===== src/rtl/i2s_master_if.sv =====
// Frame-write handshake and I2S serial pins of the I2S transmitter.
// master: the transmitter side; slave: the frame producer / I2S receiver side.
interface i2s_master_if;
    logic [47:0] frame_in;
    logic        write_frame;
    logic        full;
    logic        bclk;
    logic        lrclk;
    logic        sdata;

    modport master (
        input  frame_in, write_frame,
        output full, bclk, lrclk, sdata
    );

    modport slave (
        output frame_in, write_frame,
        input  full, bclk, lrclk, sdata
    );
endinterface


===== src/rtl/i2s_master.sv =====
// I2S transmitter: frame FIFO feeding a 48-bit shift register.
// Serialises 24-bit left/right samples MSB first, with no bit delay after lrclk.
module i2s_master #(
    parameter int CLK_DIV    = 26,
    parameter int FIFO_DEPTH = 16
) (
    input  logic          clk_soc,
    input  logic          reset,
    i2s_master_if.master  bus
);
    localparam int DW = $clog2(CLK_DIV);
    localparam int AW = $clog2(FIFO_DEPTH);

    logic [DW-1:0] div_cnt;
    logic          bclk_q;
    logic          lrclk_q;
    logic          sdata_q;
    logic          full_q;
    logic [5:0]    bit_cnt;
    logic [47:0]   shreg;

    logic [47:0]   mem [FIFO_DEPTH];
    logic [AW-1:0] wr_ptr;
    logic [AW-1:0] rd_ptr;
    logic [AW:0]   count;
    logic [AW:0]   count_nxt;

    logic          tick;
    logic          rise;
    logic          frame_start;
    logic          push;
    logic          pop;
    logic [47:0]   load_word;

    assign tick        = (div_cnt == DW'(CLK_DIV - 1));
    assign rise        = tick && !bclk_q;
    assign frame_start = rise && (bit_cnt == 6'd0);
    assign push        = bus.write_frame && !full_q;
    assign pop         = frame_start && (count != '0);
    // An empty FIFO at frame start sends silence; a same-cycle write waits for the next frame.
    assign load_word   = (count != '0) ? mem[rd_ptr] : '0;

    always_comb begin
        count_nxt = count;
        if (push && !pop)
            count_nxt = count + 1'b1;
        else if (!push && pop)
            count_nxt = count - 1'b1;
    end

    always_ff @(posedge clk_soc) begin
        if (push)
            mem[wr_ptr] <= bus.frame_in;
    end

    always_ff @(posedge clk_soc or negedge reset) begin
        if (!reset) begin
            div_cnt <= '0;
            bclk_q  <= 1'b0;
            lrclk_q <= 1'b1;
            sdata_q <= 1'b0;
            full_q  <= 1'b0;
            bit_cnt <= '0;
            shreg   <= '0;
            wr_ptr  <= '0;
            rd_ptr  <= '0;
            count   <= '0;
        end else begin
            div_cnt <= tick ? '0 : div_cnt + 1'b1;
            if (tick)
                bclk_q <= !bclk_q;

            // lrclk and sdata move only with the bclk rise, so they are settled at every fall.
            if (rise) begin
                bit_cnt <= (bit_cnt == 6'd47) ? 6'd0 : bit_cnt + 1'b1;
                lrclk_q <= (bit_cnt >= 6'd24);
                if (frame_start) begin
                    sdata_q <= load_word[47];
                    shreg   <= {load_word[46:0], 1'b0};
                end else begin
                    sdata_q <= shreg[47];
                    shreg   <= {shreg[46:0], 1'b0};
                end
            end

            if (push)
                wr_ptr <= wr_ptr + 1'b1;
            if (pop)
                rd_ptr <= rd_ptr + 1'b1;
            count  <= count_nxt;
            full_q <= (count_nxt == (AW+1)'(FIFO_DEPTH));
        end
    end

    assign bus.bclk  = bclk_q;
    assign bus.lrclk = lrclk_q;
    assign bus.sdata = sdata_q;
    assign bus.full  = full_q;
endmodule


===== src/flat_wrapper.sv =====
// flat-port wrapper written by rule: the top's interface ports become plain ports
module i2s_master_flat 
#(
    parameter int CLK_DIV    = 26,
    parameter int FIFO_DEPTH = 16
)
  (clk_soc, reset, bus_frame_in, bus_write_frame, bus_full, bus_bclk, bus_lrclk, bus_sdata);
  i2s_master_if bus_i ();
  input  logic clk_soc;
  input  logic reset;
  input wire logic [$bits(bus_i.frame_in)-1:0] bus_frame_in;
  input wire logic [$bits(bus_i.write_frame)-1:0] bus_write_frame;
  output wire logic [$bits(bus_i.full)-1:0] bus_full;
  output wire logic [$bits(bus_i.bclk)-1:0] bus_bclk;
  output wire logic [$bits(bus_i.lrclk)-1:0] bus_lrclk;
  output wire logic [$bits(bus_i.sdata)-1:0] bus_sdata;
  assign bus_i.frame_in = bus_frame_in;
  assign bus_i.write_frame = bus_write_frame;
  assign bus_full = bus_i.full;
  assign bus_bclk = bus_i.bclk;
  assign bus_lrclk = bus_i.lrclk;
  assign bus_sdata = bus_i.sdata;
  i2s_master #(.CLK_DIV(CLK_DIV), .FIFO_DEPTH(FIFO_DEPTH)) u_core (.clk_soc(clk_soc), .reset(reset), .bus(bus_i));
endmodule

===== config.mk =====
export PLATFORM = asap7
export DESIGN_NAME = i2s_master_flat
export DESIGN_NICKNAME = d
export VERILOG_FILES = /design/src/rtl/i2s_master_if.sv /design/src/rtl/i2s_master.sv /design/src/flat_wrapper.sv
export SDC_FILE = /design/constraint.sdc
export NUM_CORES = 1
export LEC_CHECK = 0
export BUFFER_PORTS_ARGS = -buffer_cell BUFx2_ASAP7_75t_R
export CORE_UTILIZATION = 54
export CORNER = TC
export DETAILED_ROUTE_END_ITERATION = 12
export HOLD_SLACK_MARGIN = 3.0
export PLACE_DENSITY = 0.78
export SETUP_SLACK_MARGIN = 30.0
export SLEW_MARGIN = 10
export SYNTH_ARGS = -nofsm -noshare
export SYNTH_HDL_FRONTEND = slang
export SYNTH_SLANG_ARGS = --single-unit

===== constraint.sdc =====
# times in ps, capacitances in fF
create_clock -name clk_soc -period 930 [get_ports clk_soc]
set_clock_uncertainty 10 [all_clocks]
set_input_delay 93 -clock clk_soc [delete_from_list [all_inputs] [get_ports clk_soc]]
set_output_delay 93 -clock clk_soc [all_outputs]
set_load 5 [all_outputs]

Yosys cells after proc, flatten, opt, wreduce, memory -nomap -nowiden. Memories as Yosys holds them, arrays and structs flattened. Index checks and enable logic that the tools add are counted.

Output and inout bits: 4. RAM bits: 768. Bits of input ports: 51. Memories: 1. Flip-flop bits (word level): 76.

Add/subtract/negate cells: 6. $lt $le $gt $ge: 1. Reductions and logical operators: 12. Equal/unequal tests: 3. Muxes and demuxes: 9.

Memory list: u_core.mem (depth 16, width 48, rd ports 1, clocked after Yosys merged registers in 0, write ports 1, line i2s_master.sv:22) `logic [47:0] mem [FIFO_DEPTH];`.

Operator list (number): $mux W48 (2); $mux W5 (3); $add A5 B1 Y5 const B (2); $eq A5 B5 Y1 const B (2); $add A4 B1 Y4 const B (2); $add A6 B1 Y6 const B (1); $eq A6 B6 Y1 const B (1); $ge A6 B5 Y1 const B (1); $logic_and A1 B1 Y1 (6); $logic_not A6 Y1 (1); $mux W6 (1); $reduce_bool A5 Y1 (1); $sub A5 B1 Y5 const B (1); $logic_not A1 Y1 (4); $mux W1 (3).

Logic depth before layout (Yosys ltp). Gate-level depths: netlist of the first run.

Depth in word-level cells: 8. Gate-level depth with buffers: 10. Depth with buffers taken out: 6.

Least setup slack after synthesis of the first run. No wires, ideal clock.

Path kind: input -> register. Start point: input bus_write_frame. End point: memory u_core.mem[7][10]. Buffers on the path: 3. Required time: 900.0 ps. Setup time: 20.0 ps. Data arrival time: 303.2 ps. Path slack: 596.7 ps. Stages on the path: 8. Path through: NAND2x1 > NOR2x1 > AND2x2 > AND3x1 > BUFx2 > BUFx3 > BUFx2 > AO21x1.

Word-level cells in the longest chain between the ends: 3.

Ends and longest elaborated chain: start, declared (line flat_wrapper.sv:12) `input wire logic [$bits(bus_i.write_frame)-1:0] bus_write_frame;`; $logic_and A1 B1 Y1 (line i2s_master.sv:38) `assign push = bus.write_frame && !full_q;`; $mux W1 (line i2s_master.sv:52) `if (push)`; $mux W1 (not written as such) (line i2s_master.sv:53) `mem[wr_ptr] <= bus.frame_in;`; end, declared (line i2s_master.sv:22).

No other way between the ends.

Worst setup path in the final report of the first run.
Start point: register u_core.rd_ptr[0]. End point: register u_core.shreg[22].

Word-level cells in the longest chain between the ends: 3.

Ends and longest elaborated chain: start, declared (line i2s_master.sv:24) `logic [AW-1:0] rd_ptr;`; start signal, assigned (line i2s_master.sv:89) `rd_ptr <= rd_ptr + 1'b1;`; $mem_v2 Z16 W48; $mux W48 (line i2s_master.sv:41) `assign load_word = (count != '0) ? mem[rd_ptr] : '0;`; $mux W48 (line i2s_master.sv:77) `if (frame_start) begin`; end signal, assigned (line i2s_master.sv:79) `shreg <= {load_word[46:0], 1'b0};`; end signal, assigned (line i2s_master.sv:82) `shreg <= {shreg[46:0], 1'b0};`; end, declared (line i2s_master.sv:20) `logic [47:0] shreg;`.

No other way between the ends. A chain may end at the register's enable or synchronous reset.

==> metrics.yaml, run 1 <==
status: "finished, violations left"
violations: "slew limit"
htreeDepth: 2
ys_types: 28
root_buffer: "BUFx8"
yosysWarnings: 1
max-slew-margin-rel_pct: -52.8
start_util_pct: 54.3
drv_cap: 0
synth_area_leaders: "DFFHQNx1 40%, AO21x1 15%, NOR2x1 11%"
crit_fanout: 172
drive_gt1_share_pct: 16.5
ys_top_cells_by_count: "945 x AO21x1, 768 x DFFHQNx1, 727 x NOR2x1, 390 x BUFx2, 358 x INVx1"
synth_top_area_cell: "DFFHQNx1"
dr.pass1.iters: 4
ctsLongestPathBuffers: 3
path_cells: "BUFx6f > BUFx10 > NAND2x1 > OA211x2 > OR3x1 > AND3x1 > AO21x1 > AO21x1"
final_antenna_net_count: 0
ys_seq_area_share_pct: 44.9
synth_area_um2: 562
start_kind: "flip-flop"
ys_seq_elements: 843
critical_path_class: "flip-flop to flip-flop"
dp_hpwl_um: 5670
die_area_um2: 1170
worst_pin_slew_ps: 489
crit_path_max_incr_delay_ps: 72
final_core_util_pct: 55.4
m2_length_um: 4240
grt_max_degree: 197
hp-class: "input pin to async pin"
ios: 55
wire_per_inst_um: 2.38
vias: 36300
clkTransAtPathRegs_ps: 17
grt_remaining_overflow: 0
fin_crit_ps: 590
arrival_ps: 657
n_antenna_cell: 0
cpMaxStageDelayCell: "DFFASRHQNx1"
critPathRequiredTime_ps: 997
port_buffers: 54
p_total_mw: 5.10
setup_viol: 0
final_nets: 4316
tritoncts: "done"
grt_pass1_wl_um: 16800
hold_violations: 0
leakage_nw: 467
clk_latency_ps: 103
wl_m4_um: 1130
area_growth_pct: 2.11
finalNonFillerCells: 4600
rsz0062_at_grt: "no"
p_per_area_nw_per_um2: 8890
rows: 119
synth-main-ff-cell: "DFFHQNx1"
die_h_um: 34.3
drc: 0
fin_tns_setup_ps: 0
crit_buf_inv: 2
period_share_pct: 63.4
route.m3.wl_um: 5330
core_area_um2: 1040
clock_sinks: 843
cp_top_family: "buffers and inverters"
drtIter0Drc: 1066
peakVddDrop_mv: 3.27
syn_inst: 4439
syn_avg_cell_area_um2: 0.127
drv_slew: 135
wl_um: 10900
yosysTopAreaCellShare_pct: 39.8
synthArstFlopShare_pct: 8.90
grt_usage_pct: 10.9
viasPerCell: 7.88
stdcell_area_um2: 574
yosysMostFrequentCell: "AO21x1"
gp_congestion: 0.554
crit_top_cell: "AO21x1"
dpl_cell_area_um2: 555
die_x_um: 34.3
cts_buffers: 45
grt_pass1_vias: 31800
endpoint_kind: "flip-flop"
dp_cells: 4514
fmax_ghz: 1.70
[stage by stage]
stage / hold WS (ps) / setup WS (ps)
floorplan: 46.0 / 597
global placement: 50.3 / 454
detailed placement: 49.1 / 452
CTS: 5.89 / 446
global route: 8.08 / 433
finish: 11.1 / 340
[power by group]
group | internal [mW] | switching (mW)
logic | 1.05 | 0.736
registers | 2.09 | 0.430
clock network | 0.426 | 0.372
total | 3.57 | 1.54
[worst min-delay path: stages]
cell   delay (ps)
BUFx2          14
BUFx2          18
BUFx2          29
[layout by cell type, fill, tap and decap left out, types with 15 or more instances in the layout]
cell	synthesis	layout
AND2x2	92	92
AND3x1	62	62
AO21x1	945	945
AOI21x1	27	27
BUFx16f	0	42
BUFx2	390	66
BUFx3	7	30
BUFx6f	2	15
DFFASRHQNx1	75	75
DFFHQNx1	768	768
INVx1	358	356
NAND2x1	346	346
NOR2x1	727	727
OA211x2	342	342
OA21x2	52	52
OAI21x1	26	26
OAI22x1	47	47
OR3x1	117	117
TIEHIx1	1	75
XNOR2x2	15	15
[sequential cells by signal, indices dropped and copies added, names as in the netlist]
name              count
u_core.count          5
u_core.bus.sdata      1
u_core.div_cnt        5
u_core.mem          768
u_core.bus.lrclk      1
u_core.bus.full       1
u_core.rd_ptr         4
u_core.bit_cnt        6
u_core.wr_ptr         4
u_core.shreg         47
u_core.bus.bclk       1
[worst paths after layout]
check	startpoint	end	slack, ps	depth (start not counted)
max	u_core.rd_ptr[0]$_DFFE_PN0P_	u_core.shreg[22]$_DFFE_PN0P_	340	8
min	reset	u_core.div_cnt[3]$_DFF_PN0_	11	3
max reg2reg	u_core.rd_ptr[0]$_DFFE_PN0P_	u_core.shreg[22]$_DFFE_PN0P_	340	8
min reg2reg	u_core.bus.lrclk$_DFFE_PN1P_	u_core.bus.lrclk$_DFFE_PN1P_	49	1
max in group asynchronous	reset	u_core.shreg[17]$_DFFE_PN0P_	781	3
min in group clk_soc	bus_frame_in[35]	u_core.mem[15][35]$_DFFE_PP_	24	2
[cells by family after synthesis]
group,Yosys count,synth area share [%]
other,1,0.00778
buffers and inverters,759,8.02
and+or+nand+nor,1378,21.5
DFF,843,44.9
AOI/OAI and AO/OA,1440,25.1
xor gates and xnor gates,18,0.513
[timing repair]
item | CTS | global route
hold endpoints to repair | 8 | 0
setup endpoints to repair | 0 | 0
hold buffers | 2 | 0
resized for setup | 0 | 0
setup buffers | 0 | 0
[cell type report]
type | instances | area (µm²)
Timing Repair Buffer | 104 | 9.51
Tap cell | 298 | 8.69
Clock inverter | 9 | 0.802
Inverter | 360 | 15.9
Clock buffer | 75 | 18.9
Fill cell | 5206 | 461
Tie cell | 75 | 3.28
Sequential cell | 843 | 252
Multi-Input combinational cell | 2836 | 265
[metal layers]
| layer | share of wire, % | vias to the layer above | global-route usage (%) |
|---|---|---|---|
| M2 | 39 | 20000 | 26.8 |
| M7 | 0 | - | 0 |
| M4 | 10 | 146 | 1.65 |
| M5 | 2.2 | 0 | 1.87 |
| M1 | - | 14200 | - |
| M6 | 0 | 0 | 0 |
| M3 | 49 | 1912 | 22.5 |
Note: power is estimated with default switching activity, not from simulation.
==> run 2, diff against run 1 <==
--- a/config.mk
+++ b/config.mk
@@ -10,7 +10,7 @@
 export CORNER = TC
 export DETAILED_ROUTE_END_ITERATION = 12
 export HOLD_SLACK_MARGIN = 3.0
-export PLACE_DENSITY = 0.78
+export PLACE_DENSITY = 0.81
 export SETUP_SLACK_MARGIN = 30.0
 export SLEW_MARGIN = 10
 export SYNTH_ARGS = -nofsm -noshare
==> constraint.sdc (replaced) <==
# times in ps, capacitances in fF
create_clock -name clk_soc -period 515 [get_ports clk_soc]
set_clock_uncertainty 10 [all_clocks]
set_input_delay 51.5 -clock clk_soc [delete_from_list [all_inputs] [get_ports clk_soc]]
set_output_delay 51.5 -clock clk_soc [all_outputs]
set_load 5 [all_outputs]
==> run 2 against run 1 <==
The run now ends clean. Flip-flop and latch count unchanged. Hold slack got worse by 0.94 ps. Non-clock buffer count increased by 118. Register-to-register slack got worse by 290 ps. First-iteration DRC count decreased by 7.5%. Global-route usage increased by 0.26 points. Sequential power increased by 81%. Clock power increased by 78%.
==> metrics.yaml, run 2 (same netlist as run 1, synthesis figures left out) <==
finalNonFillerCells: 4718
start_util_pct: 54.3
grt_max_degree: 197
drc: 0
cts_buffers: 45
startpoint: "u_core.rd_ptr[0]$_DFFE_PN0P_"
setup_viol: 0
arrival_ps: 537
grt_usage_pct: 11.1
rsz0062_at_grt: "no"
status: "completed"
port_buffers: 54
hp-class: "input pin to async pin"
final_common_cell: "AO21x1"
hold_violations: 0
ios: 55
viasPerCell: 7.84
gp_congestion: 0.545
reg2reg_depth: 8
clkTransAtPathRegs_ps: 17
rr_startpoint: "u_core.rd_ptr[0]$_DFFE_PN0P_"
n_antenna_cell: 0
die_h_um: 34.3
max-slew-margin-rel_pct: 1.56
wire_per_inst_um: 2.36
cpMaxStageDelayCell: "DFFASRHQNx1"
grt_remaining_overflow: 0
dp_cells: 4530
p_per_area_nw_per_um2: 15800
period_share_pct: 90.0
rows: 119
drtIter0Drc: 986
path_cells: "BUFx3 > BUFx10 > NAND2x1 > OA211x2 > OR3x1 > AND3x1 > AO21x1 > AO21x1"
worstSetupEndpoint: "u_core.shreg[31]$_DFFE_PN0P_"
top_register: "u_core.mem"
crit_top_cell: "AO21x1"
endpoint_kind: "flip-flop"
drv_cap: 0
critPathRequiredTime_ps: 588
n_fill_cell: 5154
ctsLongestPathBuffers: 3
clk_latency_ps: 103
dr.pass1.iters: 4
r2r_end: "u_core.shreg[31]$_DFFE_PN0P_"
postCtsSetupBuffers: 0
core_area_um2: 1040
rrSetupSlack_ps: 52
crit_path_max_incr_delay_ps: 95
fmax_ghz: 2.16
layout_common_cells: "945 x AO21x1, 768 x DFFHQNx1, 727 x NOR2x1, 356 x INVx1, 346 x NAND2x1"
die_area_um2: 1170
worst_pin_slew_ps: 315
cts_resized: 0
fin_tns_setup_ps: 0
start_kind: "flip-flop"
cts_hold_buf: 103
die_x_um: 34.3
largest_reg_flops: 768
htreeDepth: 2
tritoncts: "done"
fin_crit_ps: 463
area_growth_pct: 3.94
wl_um: 11100
worst_hold_slack_ps: 10.1
drive_gt1_share_pct: 18.7
grt_pass1_vias: 32800
leakage_nw: 482
crit_fanout: 120
top_regs: "u_core.mem x768, u_core.shreg x47, u_core.bit_cnt x6"
grt_pass1_wl_um: 17200
peakVddDrop_mv: 7.73
drv_slew: 0
root_buffer: "BUFx8"
final_nets: 4434
final_antenna_net_count: 0
critical_path_class: "flip-flop to flip-flop"
clock_sinks: 843
vias: 37000
dp_hpwl_um: 5670
## run 2: cell count changes in the layout (fill, tap and decap cells not counted), sizes merged
cell and change:
BUF +116, CKINVDC +1, INV +1
## run 2: worst min path at each step
| stage | from | endpoint | cells past startpoint |
|---|---|---|---|
| floorplan | reset | u_core.bus.lrclk$_DFFE_PN1P_ | 0 |
| global placement | u_core.bus.lrclk$_DFFE_PN1P_ | u_core.bus.lrclk$_DFFE_PN1P_ | 1 |
| detailed placement | u_core.bus.lrclk$_DFFE_PN1P_ | u_core.bus.lrclk$_DFFE_PN1P_ | 1 |
| CTS | reset | u_core.shreg[41]$_DFFE_PN0P_ | 5 |
| global route | reset | u_core.shreg[35]$_DFFE_PN0P_ | 5 |
| finish | reset | u_core.shreg[35]$_DFFE_PN0P_ | 5 |
## run 2: cell type report
cell class / instances / area (µm²) / area share [%]
inverter: 360 / 15.9 / 2.72
tie: 75 / 3.28 / 0.561
clock inverter: 11 / 1.37 / 0.234
multi-input combinational: 2836 / 265 / 45.3
sequential: 843 / 252 / 43.2
tap: 298 / 8.69 / 1.49
timing repair buffer: 222 / 20.1 / 3.44
clock buffer: 73 / 18.0 / 3.08
## run 2: where the power goes
part | internal (mW) | switching (mW) | leakage (nW) | total (mW)
Sequential | 3.78 | 0.777 | 190 | 4.55
Clock | 0.737 | 0.684 | 29.1 | 1.42
Combinational | 1.91 | 1.33 | 263 | 3.25
Total | 6.42 | 2.79 | 482 | 9.22
## run 2: critical path: cells and delay by family, from the launching register on
| family | cells | cell delay, ps |
|---|---|---|
| AND/OR/NAND/NOR | 3 | 95 |
| flip-flops | 1 | 95 |
| AO/OA/AOI/OAI | 3 | 73 |
| buffers and inverters | 2 | 75 |
## run 2: metal layers
metal / GRT usage [%] / vias up / routed length (µm) / share of wire, %
M1: - / 14500 / - / -
M2: 27.2 / 20300 / 4150 / 37
M3: 23.6 / 2133 / 5550 / 50
M4: 1.42 / 127 / 1240 / 11
M5: 1.65 / 2 / 199 / 1.8
M6: 0 / 0 / 0 / 0
M7: 0 / - / 0 / 0
## run 2: stage by stage
stage	setup WS, ps	power, mW	util (%)	cell area (µm²)
after detailed placement	122	7.81	53.8	557
after floorplan	182	7.56	-	566
after global routing	90.9	9.49	56.4	585
after CTS	113	9.21	56.4	584
after global placement	128	7.76	53.8	557
final	51.5	9.22	56.4	585
==> run 3, diff against run 2 <==
--- a/config.mk
+++ b/config.mk
@@ -9,8 +9,8 @@
 export CORE_UTILIZATION = 54
 export CORNER = TC
 export DETAILED_ROUTE_END_ITERATION = 12
-export HOLD_SLACK_MARGIN = 3.0
-export PLACE_DENSITY = 0.81
+export HOLD_SLACK_MARGIN = 2.0
+export PLACE_DENSITY = 0.78
 export SETUP_SLACK_MARGIN = 30.0
 export SLEW_MARGIN = 10
 export SYNTH_ARGS = -nofsm -noshare
==> constraint.sdc (replaced) <==
# times in ps, capacitances in fF
create_clock -name clk_soc -period 540 [get_ports clk_soc]
set_clock_uncertainty 10 [all_clocks]
set_input_delay 54 -clock clk_soc [delete_from_list [all_inputs] [get_ports clk_soc]]
set_output_delay 54 -clock clk_soc [all_outputs]
set_load 5 [all_outputs]
==> run 3 against run 2 <==
The run now ends with slew limit unresolved. Maximum frequency fell by 1.4%. Utilization increased by 0.15 points. Clock-buffer cell count down 5. Combinational power fell by 5%. Non-clock buffer count grew 15. Sequential share of layout area decreased by 0.12 points. Clock power is essentially flat. Hold slack worse by 3.8 ps. First-iteration DRC count up 1.7%. Flip-flop and latch count unchanged.
==> metrics.yaml, run 3 (same netlist as run 1, synthesis figures left out) <==
hold_violations: 0
clkTransAtPathRegs_ps: 18
critical_path_class: "flip-flop to flip-flop"
max-slew-margin-rel_pct: -3.52
gp_congestion: 0.553
n_fill_cell: 5205
setup_viol: 0
arrival_ps: 538
startpoint: "u_core.rd_ptr[0]$_DFFE_PN0P_"
drc: 0
fin_tns_setup_ps: 0
cp_num_cells: 7
final_antenna_net_count: 0
ctsLongestPathBuffers: 3
worst_pin_slew_ps: 331
largest_reg_flops: 768
dr.pass1.iters: 6
dp_hpwl_um: 5640
regArea_um2: 252
leakage_nw: 484
final_nets: 4449
endpoint_kind: "flip-flop"
top_regs: "u_core.mem x768, u_core.shreg x47, u_core.bit_cnt x6"
cp_top_family: "flip-flops"
wl_um: 11300
worst_hold_slack_ps: 6.29
critPathRequiredTime_ps: 608
hp-class: "input pin to flip-flop"
rr_startpoint: "u_core.rd_ptr[0]$_DFFE_PN0P_"
tritoncts: "done"
r2r_end: "u_core.shreg[41]$_DFFE_PN0P_"
core_area_um2: 1040
grt_max_degree: 197
area_growth_pct: 4.23
drive_gt1_share_pct: 19.0
reg2reg_depth: 7
crit_top_cell: "AO21x1"
layout_common_cells: "945 x AO21x1, 768 x DFFHQNx1, 727 x NOR2x1, 356 x INVx1, 346 x NAND2x1"
top_register: "u_core.mem"
period_share_pct: 87.1
path_cells: "BUFx10 > NAND2x1 > OA211x2 > OR3x1 > AND3x1 > AO21x1 > AO21x1"
rsz0062_at_grt: "no"
drv_slew: 35
fin_crit_ps: 470
rrSetupSlack_ps: 70
fmax_ghz: 2.13
drtIter0Drc: 1003
wire_per_inst_um: 2.39
status: "finished, violations left"
p_per_area_nw_per_um2: 15000
grt_usage_pct: 11.3
viasPerCell: 7.84
ios: 55
die_x_um: 34.3
clock_sinks: 843
p_total_mw: 8.82
cpMaxStageDelayCell: "DFFASRHQNx1"
crit_buf_inv: 1
port_buffers: 54
grt_pass1_wl_um: 17400
grt_pass1_vias: 32700
vias: 37100
die_area_um2: 1170
htreeDepth: 2
die_h_um: 34.3
final_common_cell: "AO21x1"
violations: "slew limit"
crit_fanout: 111
peakVddDrop_mv: 5.90
cts_buffers: 45
root_buffer: "BUFx8"
crit_path_max_incr_delay_ps: 109
multi_input_area_um2: 265
cts_resized: 0
clk_latency_ps: 104
grt_remaining_overflow: 0
worstSetupEndpoint: "u_core.shreg[41]$_DFFE_PN0P_"
rows: 119
start_util_pct: 54.3
start_kind: "flip-flop"
drv_cap: 0
n_antenna_cell: 0
[run 3: changes by cell type in the layout (fill, tap and decap cells not counted), moves of 2 or more]
cell	delta
BUFx6f	+5
BUFx8	+4
BUFx3	-9
BUFx4f	+3
BUFx24	+3
BUFx2	+12
INVx4	+2
INVx6	-2
INVx3	+6
BUFx10	-8
[run 3: worst min-delay path: cells and delay by family]
kind	cells	cell delay (ps)
buffers and inverters	2	49
AO/OA/AOI/OAI	1	29
[run 3: area by class of cell]
cell class,count,area share [%]
Tap cell,298,1.48
Timing Repair Buffer,237,3.63
Clock buffer,68,3.14
Tie cell,75,0.560
Clock inverter,16,0.244
Multi-Input combinational cell,2836,45.2
Sequential cell,843,43.1
Inverter,360,2.71
[run 3: repair_timing]
action / in CTS / in global routing
hold buffers: 124 / 1
setup buffers: 0 / 0
hold endpoints to repair: 808 / 2
[run 3: how the worst min path moves through the flow]
stage	from	cells past startpoint	end	slack [ps]
2_1_floorplan	reset	0	u_core.bus.lrclk$_DFFE_PN1P_	17
3_3_place_gp	u_core.bus.lrclk$_DFFE_PN1P_	1	u_core.bus.lrclk$_DFFE_PN1P_	49
3_5_place_dp	u_core.bus.lrclk$_DFFE_PN1P_	1	u_core.bus.lrclk$_DFFE_PN1P_	50
4_1_cts	bus_frame_in[1]	4	u_core.mem[7][1]$_DFFE_PP_	2
5_1_grt	bus_frame_in[16]	3	u_core.mem[1][16]$_DFFE_PP_	2
6_report	bus_frame_in[16]	3	u_core.mem[9][16]$_DFFE_PP_	6
[run 3: report_power, final]
part / total, mW / switching (mW) / internal (mW)
sequential: 4.34 / 0.738 / 3.60
combinational: 3.10 / 1.27 / 1.82
clock: 1.39 / 0.659 / 0.728
[run 3: stage by stage]
| step | cells | utilization, % | setup WS, ps | area (µm²) |
|---|---|---|---|---|
| detailed placement | 4524 | 53.8 | 152 | 557 |
| global route | 4733 | 56.6 | 112 | 586 |
| finish | 4733 | 56.6 | 69.8 | 586 |
| CTS | 4732 | 56.6 | 144 | 586 |
| floorplan | 4513 | - | 207 | 566 |
| global placement | 4524 | 53.8 | 157 | 557 |
[run 3: metal layers]
metal / wire, µm / global-route usage [%] / up-vias
M6: 2 / 0 / 0
M4: 1180 / 1.36 / 177
M2: 4330 / 28.0 / 20400
M3: 5590 / 23.8 / 2081
M7: 0 / 0 / -
M1: - / - / 14500
M5: 196 / 1.47 / 2
